<file path="src/rtl/axi_wr_arbiter_2to1.sv">
// Two-into-one AXI4 write-channel arbiter: round-robin whole-burst grants held
// from AW through B, with WLAST regenerated from a beat counter.
module axi_wr_arbiter_2to1 #(
  parameter int unsigned ADDR_W = 32,
  parameter int unsigned DATA_W = 32
) (
  input  logic                ACLK,
  input  logic                ARESET,
  input  logic [ADDR_W-1:0]   S0_AXI_AWADDR,
  input  logic [7:0]          S0_AXI_AWLEN,
  input  logic                S0_AXI_AWVALID,
  output logic                S0_AXI_AWREADY,
  input  logic [DATA_W-1:0]   S0_AXI_WDATA,
  input  logic [DATA_W/8-1:0] S0_AXI_WSTRB,
  input  logic                S0_AXI_WLAST,
  input  logic                S0_AXI_WVALID,
  output logic                S0_AXI_WREADY,
  output logic [1:0]          S0_AXI_BRESP,
  output logic                S0_AXI_BVALID,
  input  logic                S0_AXI_BREADY,
  input  logic [ADDR_W-1:0]   S1_AXI_AWADDR,
  input  logic [7:0]          S1_AXI_AWLEN,
  input  logic                S1_AXI_AWVALID,
  output logic                S1_AXI_AWREADY,
  input  logic [DATA_W-1:0]   S1_AXI_WDATA,
  input  logic [DATA_W/8-1:0] S1_AXI_WSTRB,
  input  logic                S1_AXI_WLAST,
  input  logic                S1_AXI_WVALID,
  output logic                S1_AXI_WREADY,
  output logic [1:0]          S1_AXI_BRESP,
  output logic                S1_AXI_BVALID,
  input  logic                S1_AXI_BREADY,
  output logic [ADDR_W-1:0]   M_AXI_AWADDR,
  output logic [7:0]          M_AXI_AWLEN,
  output logic                M_AXI_AWVALID,
  input  logic                M_AXI_AWREADY,
  output logic [DATA_W-1:0]   M_AXI_WDATA,
  output logic [DATA_W/8-1:0] M_AXI_WSTRB,
  output logic                M_AXI_WLAST,
  output logic                M_AXI_WVALID,
  input  logic                M_AXI_WREADY,
  input  logic [1:0]          M_AXI_BRESP,
  input  logic                M_AXI_BVALID,
  output logic                M_AXI_BREADY,
  output logic                GRANT,
  output logic                PROTO_ERR
);

  localparam int unsigned LEN_W = 8;

  typedef enum logic [1:0] {IDLE, ADDR, DATA, RESP} state_e;

  state_e           state_q, state_d;
  logic             g_q, g_d;
  logic             p_q, p_d;
  logic [LEN_W-1:0] cnt_q, cnt_d;
  logic [LEN_W-1:0] len_q, len_d;
  logic             proto_err_q, proto_err_d;

  logic             sel_awvalid, sel_wvalid, sel_wlast, sel_bready;
  logic [LEN_W-1:0] sel_awlen;
  logic             aw_ready_c, w_ready_c, b_valid_c, last_beat_c;

  // Payloads always follow the granted requester; only handshakes are gated by state.
  assign M_AXI_AWADDR = g_q ? S1_AXI_AWADDR : S0_AXI_AWADDR;
  assign sel_awlen    = g_q ? S1_AXI_AWLEN  : S0_AXI_AWLEN;
  assign M_AXI_AWLEN  = sel_awlen;
  assign M_AXI_WDATA  = g_q ? S1_AXI_WDATA  : S0_AXI_WDATA;
  assign M_AXI_WSTRB  = g_q ? S1_AXI_WSTRB  : S0_AXI_WSTRB;
  assign sel_awvalid  = g_q ? S1_AXI_AWVALID : S0_AXI_AWVALID;
  assign sel_wvalid   = g_q ? S1_AXI_WVALID  : S0_AXI_WVALID;
  assign sel_wlast    = g_q ? S1_AXI_WLAST   : S0_AXI_WLAST;
  assign sel_bready   = g_q ? S1_AXI_BREADY  : S0_AXI_BREADY;
  assign last_beat_c  = (cnt_q == len_q);

  assign S0_AXI_AWREADY = aw_ready_c & ~g_q;
  assign S1_AXI_AWREADY = aw_ready_c &  g_q;
  assign S0_AXI_WREADY  = w_ready_c  & ~g_q;
  assign S1_AXI_WREADY  = w_ready_c  &  g_q;
  assign S0_AXI_BVALID  = b_valid_c  & ~g_q;
  assign S1_AXI_BVALID  = b_valid_c  &  g_q;
  assign S0_AXI_BRESP   = M_AXI_BRESP;
  assign S1_AXI_BRESP   = M_AXI_BRESP;

  assign GRANT     = g_q;
  assign PROTO_ERR = proto_err_q;

  always_ff @(posedge ACLK or posedge ARESET) begin
    if (ARESET) begin
      state_q     <= IDLE;
      g_q         <= 1'b0;
      p_q         <= 1'b0;
      cnt_q       <= '0;
      len_q       <= '0;
      proto_err_q <= 1'b0;
    end else begin
      state_q     <= state_d;
      g_q         <= g_d;
      p_q         <= p_d;
      cnt_q       <= cnt_d;
      len_q       <= len_d;
      proto_err_q <= proto_err_d;
    end
  end

  always_comb begin
    state_d       = state_q;
    g_d           = g_q;
    p_d           = p_q;
    cnt_d         = cnt_q;
    len_d         = len_q;
    proto_err_d   = 1'b0;
    M_AXI_AWVALID = 1'b0;
    M_AXI_WVALID  = 1'b0;
    M_AXI_WLAST   = 1'b0;
    M_AXI_BREADY  = 1'b0;
    aw_ready_c    = 1'b0;
    w_ready_c     = 1'b0;
    b_valid_c     = 1'b0;
    unique case (state_q)
      IDLE: begin
        if (S0_AXI_AWVALID && S1_AXI_AWVALID) begin
          g_d     = p_q;
          state_d = ADDR;
        end else if (S0_AXI_AWVALID) begin
          g_d     = 1'b0;
          state_d = ADDR;
        end else if (S1_AXI_AWVALID) begin
          g_d     = 1'b1;
          state_d = ADDR;
        end
      end
      ADDR: begin
        M_AXI_AWVALID = sel_awvalid;
        aw_ready_c    = M_AXI_AWREADY;
        if (sel_awvalid && M_AXI_AWREADY) begin
          len_d   = sel_awlen;
          cnt_d   = '0;
          state_d = DATA;
        end
      end
      DATA: begin
        M_AXI_WVALID = sel_wvalid;
        M_AXI_WLAST  = last_beat_c;
        w_ready_c    = M_AXI_WREADY;
        if (sel_wvalid && M_AXI_WREADY) begin
          // Requester WLAST is only checked; burst length comes from len_q.
          proto_err_d = (sel_wlast != last_beat_c);
          if (last_beat_c) begin
            state_d = RESP;
          end else begin
            cnt_d = cnt_q + LEN_W'(1);
          end
        end
      end
      RESP: begin
        b_valid_c    = M_AXI_BVALID;
        M_AXI_BREADY = sel_bready;
        if (M_AXI_BVALID && sel_bready) begin
          p_d     = ~g_q;
          state_d = IDLE;
        end
      end
      default: state_d = IDLE;
    endcase
  end

endmodule

</file>
<file path="config.mk">
export PLATFORM = asap7
export DESIGN_NAME = axi_wr_arbiter_2to1
export DESIGN_NICKNAME = d
export VERILOG_FILES = /design/src/rtl/axi_wr_arbiter_2to1.sv
export SDC_FILE = /design/constraint.sdc
export NUM_CORES = 1
export LEC_CHECK = 0
export ABC_AREA = 1
export ABC_CLOCK_PERIOD_IN_PS = 987
export BUFFER_PORTS_ARGS = -buffer_cell BUFx4_ASAP7_75t_R
export CORE_UTILIZATION = 45
export CORNER = WC
export CTS_BUF_LIST = BUFx8_ASAP7_75t_R BUFx16f_ASAP7_75t_R
export CTS_CLUSTER_SIZE = 30
export DETAILED_ROUTE_END_ITERATION = 10
export HOLD_SLACK_MARGIN = 8.0
export PLACE_DENSITY = 0.89
export SETUP_SLACK_MARGIN = 30.0
export SLEW_MARGIN = 20
export SYNTH_ARGS = -nofsm -noshare
export SYNTH_HDL_FRONTEND = slang
export SYNTH_SLANG_ARGS = --single-unit
</file>
<file path="constraint.sdc">
# times in ps, capacitances in fF
create_clock -name ACLK -period 987 [get_ports ACLK]
set_clock_uncertainty 10 [all_clocks]
set_input_delay 197.4 -clock ACLK [delete_from_list [all_inputs] [get_ports ACLK]]
set_output_delay 197.4 -clock ACLK [all_outputs]
set_load 1 [all_outputs]
</file>
# Yosys cells after proc, flatten, opt, wreduce, memory -nomap -nowiden
# Cells that the tools add are included.
dict set report totals {
  inputBits 167
  register_bits 21
}
dict set report classes {
  n_reduce_logical 12
  add_sub_neg 1
  eq_ne 11
  n_mux 32
  bitwise_logic 7
}
# operator n
set ops {}
lappend ops {{2-to-1 mux 32 bit} 2}
lappend ops {{2-to-1 mux 8 bit} 4}
lappend ops {{2-to-1 mux 1 bit} 16}
lappend ops {{case mux 8 bit (2 select lines)} 1}
lappend ops {{2-to-1 mux 2 bit} 7}
lappend ops {{!= test 2 bit (second input constant)} 5}
lappend ops {{adder 8 x 1 -> 8 bit (second input constant)} 1}
lappend ops {{== test 8 bit} 1}
lappend ops {{case mux 2 bit (4 select lines)} 1}
lappend ops {{bitwise AND 1 bit} 6}
lappend ops {{AND reduction 2 bit} 3}
lappend ops {{AND reduction 5 bit} 1}
lappend ops {{== test 2 bit (second input constant)} 2}
lappend ops {{logical AND 1 bit} 4}
lappend ops {{2-to-1 mux 4 bit} 1}
lappend ops {{!= test 4 bit (second input constant)} 1}
lappend ops {{AND reduction 4 bit} 1}
lappend ops {{nonzero test 3 bit} 1}
lappend ops {{== test 2 x 1 -> 1 bit (second input constant)} 1}
lappend ops {{zero test 2 bit} 1}
lappend ops {{nonzero test 2 bit} 1}
lappend ops {{!= test 1 bit} 1}
lappend ops {{NOT 1 bit} 1}

# Depth between registers and ports, before layout
# Gate-level depths: netlist of the first run.
dict set report depth {
  ltp_word 4
  depth_mapped 10
  depth_no_buf 10
}

# Worst setup path before layout of the first run
# No wires, ideal clock.
dict set report synth_timing {
  path_kind {reg-to-output}
  startpoint {register g_q, in the netlist GRANT}
  endpoint {output port M_AXI_WDATA[28]}
  path_stages_with_launch 6
  slack_ps 446.8
  n_path_buf 3
  arrival_ps 332.8
  t_required_ps 779.6
  path_cell_list {DFFASRHQNx1 > BUFx2 > BUFx2 > BUFx2 > AND2x2 > AO21x1}
}
dict set report synth_between {
  elab_chain_len 1
}
# element line_no
set synth_rtl {}
lappend synth_rtl {{start, declared} 54} ;# logic g_q, g_d;
lappend synth_rtl {{start signal, assigned} 98} ;# g_q <= g_d;
lappend synth_rtl {{2-to-1 mux 32 bit} 68} ;# assign M_AXI_WDATA = g_q ? S1_AXI_WDATA : S0_AXI_WDATA;
lappend synth_rtl {{end, declared} 37} ;# output logic [DATA_W-1:0] M_AXI_WDATA,
# Every way passes these cells.

# Worst setup path in the final report of the first run
dict set report layout_timing {
  startpoint {register g_q, in the netlist GRANT}
  endpoint {output port M_AXI_AWADDR[0]}
}
dict set report layout_between {
  elab_chain_len 1
}
# element line_no
set layout_rtl {}
lappend layout_rtl {{2-to-1 mux 32 bit} 65} ;# assign M_AXI_AWADDR = g_q ? S1_AXI_AWADDR : S0_AXI_AWADDR;
lappend layout_rtl {{end, declared} 33} ;# output logic [ADDR_W-1:0] M_AXI_AWADDR,
# Every way passes these cells.

==> results of run 1 <==
[through the flow]
step                utilization (%)  hold slack [ps]   power [W]
floorplan                         -            101.7  0.00004364
global placement              77.47            105.6  0.00006523
detailed placement            77.47            110.0  0.00006593
CTS                           78.15            110.6  0.00008073
global route                  78.15            115.9  0.00008290
finish                        78.15            110.0  0.00008081
[power by group through the flow]
stage          clock [W]  sequential, W  combinational, W
2_1_floorplan          0      0.0000201         0.0000236
3_3_place_gp           0      0.0000208         0.0000444
3_5_place_dp           0      0.0000209         0.0000450
4_1_cts        0.0000150      0.0000205         0.0000452
5_1_grt        0.0000154      0.0000206         0.0000469
6_report       0.0000151      0.0000205         0.0000452
[metal layers]
layer,vias to the layer above,GRT usage [%],routed length [um]
M1,1670,-,-
M6,0,0.04817,0
M5,3,8.800,179
M4,158,8.987,231
M3,383,25.41,637
M2,2163,26.10,471
M7,-,0,0
[worst reg2reg max path: cells and delay by family, from the launching register on]
| kind | cells | stage delay, ps |
|---|---|---|
| and+or+nand+nor | 5 | 187 |
| buffers and inverters | 2 | 119 |
| AOI/OAI and AO/OA | 2 | 116 |
| DFF | 1 | 105 |
[placed cells by master, fill, tap and decap left out]
master,synthesis,layout
BUFx5,0,1
AO32x1,1,1
AND3x1,12,12
NOR2x2,2,2
AND2x2,80,80
INVx3,2,2
OAI21x1,13,13
OA21x2,3,3
AO21x1,90,90
XOR2x2,4,4
BUFx4,0,252
OR3x1,1,1
XNOR2x2,8,8
AOI21x1,9,9
DFFASRHQNx1,21,21
BUFx2,23,2
TIEHIx1,1,21
NAND2x1,38,38
NAND2x2,3,3
NAND3x1,2,2
BUFx8,0,3
XOR2x1,4,4
INVx2,3,4
INVx1,21,21
NOR2x1,27,27
[sequential cells by signal, indices dropped and copies added, names as in the netlist]
register   count
GRANT          1
PROTO_ERR      1
cnt_q          8
len_q          8
p_q            1
state_q        2
[final timing paths]
path,startpoint,endpoint,slack [ps],depth (start not counted)
max,GRANT$_DFFE_PP0P_,M_AXI_AWADDR[0],287,4
min,p_q$_DFFE_PP0P_,p_q$_DFFE_PP0P_,110,2
max reg2reg,GRANT$_DFFE_PP0P_,cnt_q[4]$_DFFE_PP0P_,424,9
min reg2reg,p_q$_DFFE_PP0P_,p_q$_DFFE_PP0P_,110,2
max in group asynchronous,ARESET,len_q[7]$_DFFE_PP0P_,740,3
min in group asynchronous,ARESET,cnt_q[5]$_DFFE_PP0P_,191,3
[cell families after synthesis]
| kind of cell | Yosys count | share of synthesized area, % |
|---|---|---|
| AOI/OAI and AO/OA | 116 | 27.31 |
| xor gates and xnor gates | 16 | 6.598 |
| buffers and inverters | 53 | 8.578 |
| DFF | 21 | 20.01 |
| other | 1 | 0.1100 |
| and+or+nand+nor | 165 | 37.39 |
[final cells by class]
| cell class | count | area (um2) |
|---|---|---|
| repair buffers | 255 | 25.98 |
| flip-flops and latches | 21 | 7.961 |
| fillers | 482 | 18.74 |
| well taps | 68 | 1.983 |
| tie cells | 21 | 0.9185 |
| multi-input cells | 297 | 28.36 |
| inverters | 26 | 1.239 |
| clock buffers | 3 | 0.5249 |
| clock inverters | 1 | 0.05832 |
==> flow_metrics.tcl, run 1 <==
set metrics [dict create \
    status "finished, final reports clean" \
    grt_pass1_vias 4321 \
    grt_pass1_wl_um 2324 \
    setup_ws_ps 286.9 \
    finalSetupViolCount 0 \
    die_x_um 11.40 \
    ys.flop_type "DFFASRHQNx1" \
    fin_crit_ps 700.1 \
    critPathRequiredTime_ps 780 \
    netlist_area_um2 39.77 \
    clk_pin_slew_ps 25 \
    layout.cells.non_filler 692 \
    yosysMostFrequentCell "AO21x1" \
    p_int_w 0.00005555 \
    syn_to_final_growth_pct 68.51 \
    core-area_um2 85.76 \
    peakVddDrop_uv 664.2 \
    first_iter_violations 96 \
    p_sw_share_pct 30.18 \
    synth_area_leaders "DFFASRHQNx1 20%, AO21x1 20%, AND2x2 18%, NAND2x1 8.4%, NOR2x1 5.9%" \
    crit_type "reg -> out" \
    seqPwrFrac_pct 25.4 \
    dr_total_vias 4377 \
    cts_tree "done" \
    nNetsFinal 792 \
    ios 259 \
    overflow 0 \
    slowest_stage "BUFx2" \
    final_area_um2 67.02 \
    track_usage_pct 13.96 \
    slew_viol_final 0 \
    cts_hold_buf 0 \
    async_flop_share_pct 100.0 \
    path_delay_family "buffers and inverters" \
    synth-seq-cells 21 \
    synth.top_cells.by_count "90 x AO21x1, 80 x AND2x2, 38 x NAND2x1" \
    cp_max_fo 60 \
    routed_wl_um 1520 \
    ys_seq_area_share_pct 20.01 \
    cts_htree_levels 1 \
    dpl_cell_area_um2 66.44 \
    post_cts_resized 0 \
    ys_types 25 \
    yosysWarnings 1 \
    grt_start_max_net_pins 85 \
    start_util_pct 46.38 \
    worst_setup_path_end_kind "output pin" \
    pre_cts_ws_ps 375.1 \
    wl_per_cell_um 2.197 \
    drive_above_1_share_pct 58.33 \
    rows 34 \
    yosys.area.top_type "DFFASRHQNx1" \
    slowest_delay_ps 118 \
    fin_crit_sh_pct 70.93 \
    hp-class "reg -> reg" \
    cts_buffers 3 \
    ant_nets 0 \
    clock_path_buffers 2 \
    viasPerCell 6.325 \
    fmax_mhz 1428 \
    synthCells 372 \
    drc 0 \
    drv_cap 0 \
    relSlewSlack_pct 29.17 \
    path_buf_inv 3 \
    hpwlAfterDp_um 1330 \
    cts_root_buf "BUFx8" \
    fp.dieArea_um2 130.0 \
    crit_chain "INVx3 > BUFx2 > AO21x1 > BUFx4" \
    port_buffers 252 \
    pwr_density_cell_nw_per_um2 1206 \
    power_switching_w 0.00002438 \
    crit_arrival_ps 493 \
    fin_setup_tns_ps 0 \
    worstSkewPairLatency_ps 65 \
    pwr-share-clk_pct 18.7 \
    gp_congestion 0.6129 \
    combPwrFrac_pct 55.9 \
    postCtsSetupBuffers 0 \
    syn_avg_cell_area_um2 0.1069 \
    clock_sinks 21 \
    startpoint_type "flip-flop" \
    synth_top_area_share_pct 20.01 \
    die_h_um 11.40 \
    rsz0062_at_grt "no" \
    hold_viol_final 0 \
    drt-pass1-iter-count 2 \
    antenna_cells 0 \
    tightest_slew_ps 226.6 \
    p_leak_nw 867.4 \
    dpl.cell_count 688 \
]
Power figures use the tool's default switching activity.
==> run 2: changes to the inputs <==
--- a/config.mk
+++ b/config.mk
@@ -6,15 +6,15 @@
 export NUM_CORES = 1
 export LEC_CHECK = 0
 export ABC_AREA = 1
-export ABC_CLOCK_PERIOD_IN_PS = 987
+export ABC_CLOCK_PERIOD_IN_PS = 610
 export BUFFER_PORTS_ARGS = -buffer_cell BUFx4_ASAP7_75t_R
-export CORE_UTILIZATION = 45
+export CORE_UTILIZATION = 38
 export CORNER = WC
 export CTS_BUF_LIST = BUFx8_ASAP7_75t_R BUFx16f_ASAP7_75t_R
 export CTS_CLUSTER_SIZE = 30
 export DETAILED_ROUTE_END_ITERATION = 10
 export HOLD_SLACK_MARGIN = 8.0
-export PLACE_DENSITY = 0.89
+export PLACE_DENSITY = 0.8
 export SETUP_SLACK_MARGIN = 30.0
 export SLEW_MARGIN = 20
 export SYNTH_ARGS = -nofsm -noshare
==> constraint.sdc (replaced) <==
# times in ps, capacitances in fF
create_clock -name ACLK -period 610 [get_ports ACLK]
set_clock_uncertainty 10 [all_clocks]
set_input_delay 122 -clock ACLK [delete_from_list [all_inputs] [get_ports ACLK]]
set_output_delay 122 -clock ACLK [all_outputs]
set_load 1 [all_outputs]
==> flow_metrics.tcl, run 2 (synthesis results as in run 1) <==
set metrics [dict create \
    status "finished, final reports clean" \
    finalSetupViolCount 0 \
    rsz0062_at_grt "no" \
    layout_common_cells "253 x BUFx4, 90 x AO21x1, 80 x AND2x2" \
    power_switching_w 0.00003902 \
    path_buf_inv 3 \
    hp-class "in -> reg" \
    seqPwrFrac_pct 25.5 \
    grt_pass1_wl_um 2224 \
    hold-path-cell-count 3 \
    drv_cap 0 \
    drive_above_1_share_pct 58.73 \
    start_util_pct 39.22 \
    grt_start_max_net_pins 39 \
    hold_viol_final 0 \
    layout_commonest_cell "BUFx4" \
    slowest_stage "DFFASRHQNx1" \
    path_delay_family "flip-flops" \
    cts_tree "done" \
    p_int_w 0.00009026 \
    pwr_density_cell_nw_per_um2 1915 \
    setup_ws_ps 50.84 \
    worstSkewPairLatency_ps 65 \
    gp_congestion 0.5649 \
    clk_pin_slew_ps 25 \
    fmax_mhz 1788 \
    hpwlAfterDp_um 1338 \
    dr_total_vias 4279 \
    drt-pass1-iter-count 2 \
    fin_crit_ps 559.2 \
    port_buffers 252 \
    die_h_um 12.23 \
    tightest_slew_ps 146.9 \
    clock_sinks 21 \
    crit_start "state_q[0]$_DFFE_PP0P_" \
    cts_hold_buf 0 \
    core-area_um2 101.4 \
    routed_wl_um 1507 \
    ant_nets 0 \
    seq_area_um2 7.961 \
    cts_root_buf "BUFx8" \
    wl_per_cell_um 2.141 \
    min-delay-start "M_AXI_WREADY" \
    path_depth 5 \
    first_iter_violations 67 \
    antenna_cells 0 \
    crit_type "reg -> out" \
    relSlewSlack_pct 54.10 \
    worst_setup_path_end_kind "output pin" \
    m3WireLength_um 660 \
    slowest_delay_ps 142 \
    worstRegToRegCells 10 \
    whs_ps 95.40 \
    grt_pass1_vias 4026 \
    fp.dieArea_um2 149.6 \
    die_x_um 12.23 \
    peakVddDrop_uv 1283 \
    overflow 0 \
    crit_chain "INVx3 > NOR2x2 > INVx2 > NOR2x1 > BUFx4" \
    pre_cts_ws_ps 77.20 \
    drc 0 \
    wl_m2_um 492 \
    startpoint_type "flip-flop" \
    syn_to_final_growth_pct 70.90 \
    cts_htree_levels 1 \
    multiInputGateArea_um2 28.36 \
    fin_crit_sh_pct 91.67 \
    cts_buffers 3 \
    routed-wl-m4_um 227 \
    cp_max_fo 9 \
    viasPerCell 6.078 \
    ios 259 \
    nNetsFinal 798 \
    fin_setup_tns_ps 0 \
    clock_path_buffers 2 \
    p_sw_share_pct 29.98 \
    track_usage_pct 11.75 \
    pwr-share-clk_pct 19.1 \
    combPwrFrac_pct 55.4 \
    fillCellCount 598 \
    rows 37 \
    top_regs "cnt_q (8), len_q (8), state_q (2)" \
    r2r-start "GRANT$_DFFE_PP0P_" \
    crit_arrival_ps 427 \
    slew_viol_final 0 \
    critPathRequiredTime_ps 478 \
    p_leak_nw 892.6 \
]
-- run 2: cell count changes in the layout (fill, tap and decap cells not counted) --
cell    change
BUFx4       +1
BUFx5       -1
BUFx6f      +4
INVx4       +1
INVx2       -1
BUFx3       +2
-- run 2: final cells by class --
| cell class | instances | area share [%] |
|---|---|---|
| multi-input cells | 297 | 41.72 |
| clock buffers | 3 | 0.7722 |
| repair buffers | 261 | 39.32 |
| tie cells | 21 | 1.351 |
| well taps | 74 | 3.175 |
| flip-flops and latches | 21 | 11.71 |
| clock inverters | 1 | 0.1287 |
| inverters | 26 | 1.823 |
-- run 2: tightest hold or removal path, cell delays in order --
cell and delay [ps]:
BUFx4 37, NAND2x1 20, AOI21x1 12
-- run 2: stage by stage --
| step | util (%) | total power (W) | cells | instance area [um2] |
|---|---|---|---|---|
| 6_report | 67.02 | 0.0001302 | 704 | 67.97 |
| 5_1_grt | 67.02 | 0.0001346 | 704 | 67.97 |
| 4_1_cts | 67.02 | 0.0001305 | 704 | 67.97 |
| 3_5_place_dp | 66.25 | 0.0001058 | 698 | 67.18 |
| 3_3_place_gp | 66.25 | 0.0001050 | 698 | 67.18 |
| 2_1_floorplan | - | 0.00007033 | 392 | 40.65 |
-- run 2: metal layers --
metal / GRT usage, % / up-vias
M4: 6.362 / 140
M3: 23.27 / 343
M7: 0 / -
M1: - / 1683
M5: 4.561 / 3
M6: 0.04230 / 0
M2: 23.38 / 2110
-- run 2: repair_timing --
item / CTS / global route
endpoints found under the setup margin: 3 / 0
gates resized for setup: 1 / 0
setup buffers: 2 / 0
-- run 2: final timing paths --
kind | to | slack, ps
max in group asynchronous | len_q[0]$_DFFE_PP0P_ | 437
worst max-delay path | M_AXI_WVALID | 51
worst min register to register | p_q$_DFFE_PP0P_ | 106
worst min-delay path | PROTO_ERR$_DFF_PP0_ | 95
min in group asynchronous | len_q[6]$_DFFE_PP0P_ | 113
worst max register to register | cnt_q[3]$_DFFE_PP0P_ | 98
-- run 2: power by group through the flow --
stage / logic, W / clock network (W) / registers (W)
finish: 0.0000722 / 0.0000248 / 0.0000332
global route: 0.0000753 / 0.0000259 / 0.0000334
CTS: 0.0000723 / 0.0000249 / 0.0000332
detailed placement: 0.0000721 / 0 / 0.0000337
global placement: 0.0000713 / 0 / 0.0000337
floorplan: 0.0000379 / 0 / 0.0000324
==> run 3: changes to the inputs <==
--- a/config.mk
+++ b/config.mk
@@ -5,10 +5,9 @@
 export SDC_FILE = /design/constraint.sdc
 export NUM_CORES = 1
 export LEC_CHECK = 0
-export ABC_AREA = 1
 export ABC_CLOCK_PERIOD_IN_PS = 610
 export BUFFER_PORTS_ARGS = -buffer_cell BUFx4_ASAP7_75t_R
-export CORE_UTILIZATION = 38
+export CORE_UTILIZATION = 36
 export CORNER = WC
 export CTS_BUF_LIST = BUFx8_ASAP7_75t_R BUFx16f_ASAP7_75t_R
 export CTS_CLUSTER_SIZE = 30
==> flow_metrics.tcl, run 3 <==
set metrics [dict create \
    slew_viol_final 0 \
    nNetsFinal 740 \
    grt_pass1_vias 4098 \
    yosysMostFrequentCell "AND2x2" \
    dpl_cell_area_um2 61.83 \
    cp_max_fo 61 \
    drc 0 \
    tightest_slew_ps 164.0 \
    yosys.area.top_type "DFFASRHQNx1" \
    hold_viol_final 0 \
    reg2reg_slack_ps 135 \
    cts_hold_buf 0 \
    clock_sinks 21 \
    core-area_um2 91.85 \
    ant_nets 0 \
    top_regs "cnt_q (8), len_q (8), state_q (2)" \
    rows 35 \
    ys.flop_type "DFFASRHQNx1" \
    hpwlAfterDp_um 1161 \
    peakVddDrop_uv 2986 \
    final_area_um2 62.53 \
    routed_wl_um 1308 \
    overflow 0 \
    grt_pass1_wl_um 1964 \
    layout_common_cells "252 x BUFx4, 89 x AND2x2, 83 x AO21x1" \
    wl_per_cell_um 2.037 \
    min-delay-start "p_q$_DFFE_PP0P_" \
    viasPerCell 6.128 \
    status "finished, final reports clean" \
    cts_tree "done" \
    crit_arrival_ps 429 \
    finalSetupViolCount 0 \
    worst_setup_path_end_kind "output pin" \
    ys_seq_area_share_pct 23.04 \
    clock_path_buffers 2 \
    syn_avg_cell_area_um2 0.1097 \
    r2r-start "GRANT$_DFFE_PP0P_" \
    crit_type "reg -> out" \
    start_util_pct 37.62 \
    p_leak_nw 835.7 \
    synth_top_area_share_pct 23.04 \
    synth_area_leaders "DFFASRHQNx1 23%, AND2x2 23%, AO21x1 21%, BUFx2 5.3%, AND3x1 4.6%" \
    ios 259 \
    crit_start "GRANT$_DFFE_PP0P_" \
    die_x_um 11.80 \
    fmax_mhz 1782 \
    cts_buffers 3 \
    netlist_area_um2 34.56 \
    synth-seq-cells 21 \
    clk_pin_slew_ps 23 \
    synthCells 315 \
    rsz0062_at_grt "no" \
    grt_start_max_net_pins 77 \
    fin_setup_tns_ps 0 \
    fp.dieArea_um2 139.2 \
    drt-pass1-iter-count 4 \
    port_buffers 252 \
    ys_types 26 \
    total_power_w 0.0004222 \
    track_usage_pct 11.13 \
    async_flop_share_pct 100.0 \
    layout_commonest_cell "BUFx4" \
    die_h_um 11.80 \
    startpoint_type "flip-flop" \
    hp-class "reg -> reg" \
    drv_cap 0 \
    relSlewSlack_pct 48.76 \
    cts_htree_levels 1 \
    fillCellCount 515 \
    synth.top_cells.by_count "89 x AND2x2, 83 x AO21x1, 25 x BUFx2" \
    pwr_density_cell_nw_per_um2 6752 \
    fin_crit_ps 561.3 \
    fin_crit_sh_pct 92.01 \
    antenna_cells 0 \
    syn_to_final_growth_pct 80.97 \
    yosysWarnings 1 \
    critPathRequiredTime_ps 478 \
    worstSkewPairLatency_ps 64 \
    cts_root_buf "BUFx8" \
    drive_above_1_share_pct 66.43 \
    first_iter_violations 80 \
    dr_total_vias 3934 \
    gp_congestion 0.6127 \
]
==> run 3: cell count changes in the layout (fill, tap and decap cells not counted), moves of 7 or more <==
cell	delta
AND2x2	+9
AO21x1	-7
AO221x2	+7
AOI21x1	-7
NAND2x1	-26
NOR2x1	-22
OAI21x1	-10
==> run 3: routing by layer <==
layer / vias to the layer above / wire [um] / GRT usage (%)
M1: 1545 / - / -
M2: 1849 / 357 / 18.68
M3: 383 / 530 / 19.88
M4: 154 / 270 / 11.16
M5: 3 / 148 / 5.836
M6: 0 / 1 / 0.1382
M7: - / 0 / 0
==> run 3: final cells by class <==
class / count / area, um2 / area share [%]
Tap cell: 70 / 2.041 / 3.264
Clock buffer: 3 / 0.5249 / 0.8394
Inverter: 16 / 0.7436 / 1.189
Sequential cell: 21 / 7.961 / 12.73
Multi-Input combinational cell: 251 / 23.93 / 38.26
Tie cell: 21 / 0.9185 / 1.469
Timing Repair Buffer: 259 / 26.38 / 42.18
Clock inverter: 1 / 0.04374 / 0.06995
==> run 3: final timing paths <==
| kind | endpoint | depth (start not counted) |
|---|---|---|
| setup reg to reg | len_q[6]$_DFFE_PP0P_ | 6 |
| hold / removal | p_q$_DFFE_PP0P_ | 1 |
| max in group asynchronous | len_q[0]$_DFFE_PP0P_ | 3 |
| min in group asynchronous | PROTO_ERR$_DFF_PP0_ | 3 |
| setup / recovery | M_AXI_AWLEN[6] | 4 |
| hold reg to reg | p_q$_DFFE_PP0P_ | 1 |
==> run 3: report_power, final <==
| group | total, W | switching [W] | leakage (nW) | internal, W |
|---|---|---|---|---|
| combinational | 0.000329 | 0.000123 | 774 | 0.000205 |
| clock | 0.0000231 | 0.00000976 | 10.3 | 0.0000133 |
| sequential | 0.0000699 | 0.0000187 | 51.5 | 0.0000511 |
==> run 3: per-stage QoR <==
stage / util [%] / hold slack [ps] / setup WS (ps) / std cells
floorplan: - / 70.68 / 136.5 / 335
global placement: 67.32 / 75.19 / 100.1 / 637
detailed placement: 67.32 / 74.51 / 96.34 / 637
CTS: 67.97 / 74.54 / 38.59 / 641
global route: 68.08 / 78.86 / 30.55 / 642
finish: 68.08 / 74.73 / 48.73 / 642
==> run 3: logic make-up (layout without fill, tap and decap cells) <==
kind of cell | Yosys count | after routing | share of synthesized area [%]
DFF | 21 | 21 | 23.04
other | 1 | 21 | 0.1266
buffers and inverters | 42 | 279 | 7.595
xor gates and xnor gates | 9 | 9 | 4.346
and+or+nand+nor | 135 | 135 | 34.98
AOI/OAI and AO/OA | 107 | 107 | 29.92
==> run 3: what timing repair did <==
action	CTS	global route
setup endpoints to repair	51	43
cloned	0	0
gates resized for setup	2	2
setup buffers	0	1
==> run 3: critical path, cell delays in order, from the launching register on <==
cell         delay [ps]
DFFASRHQNx1         127
BUFx5                85
AND2x2               56
AO21x1               38
BUFx4                43
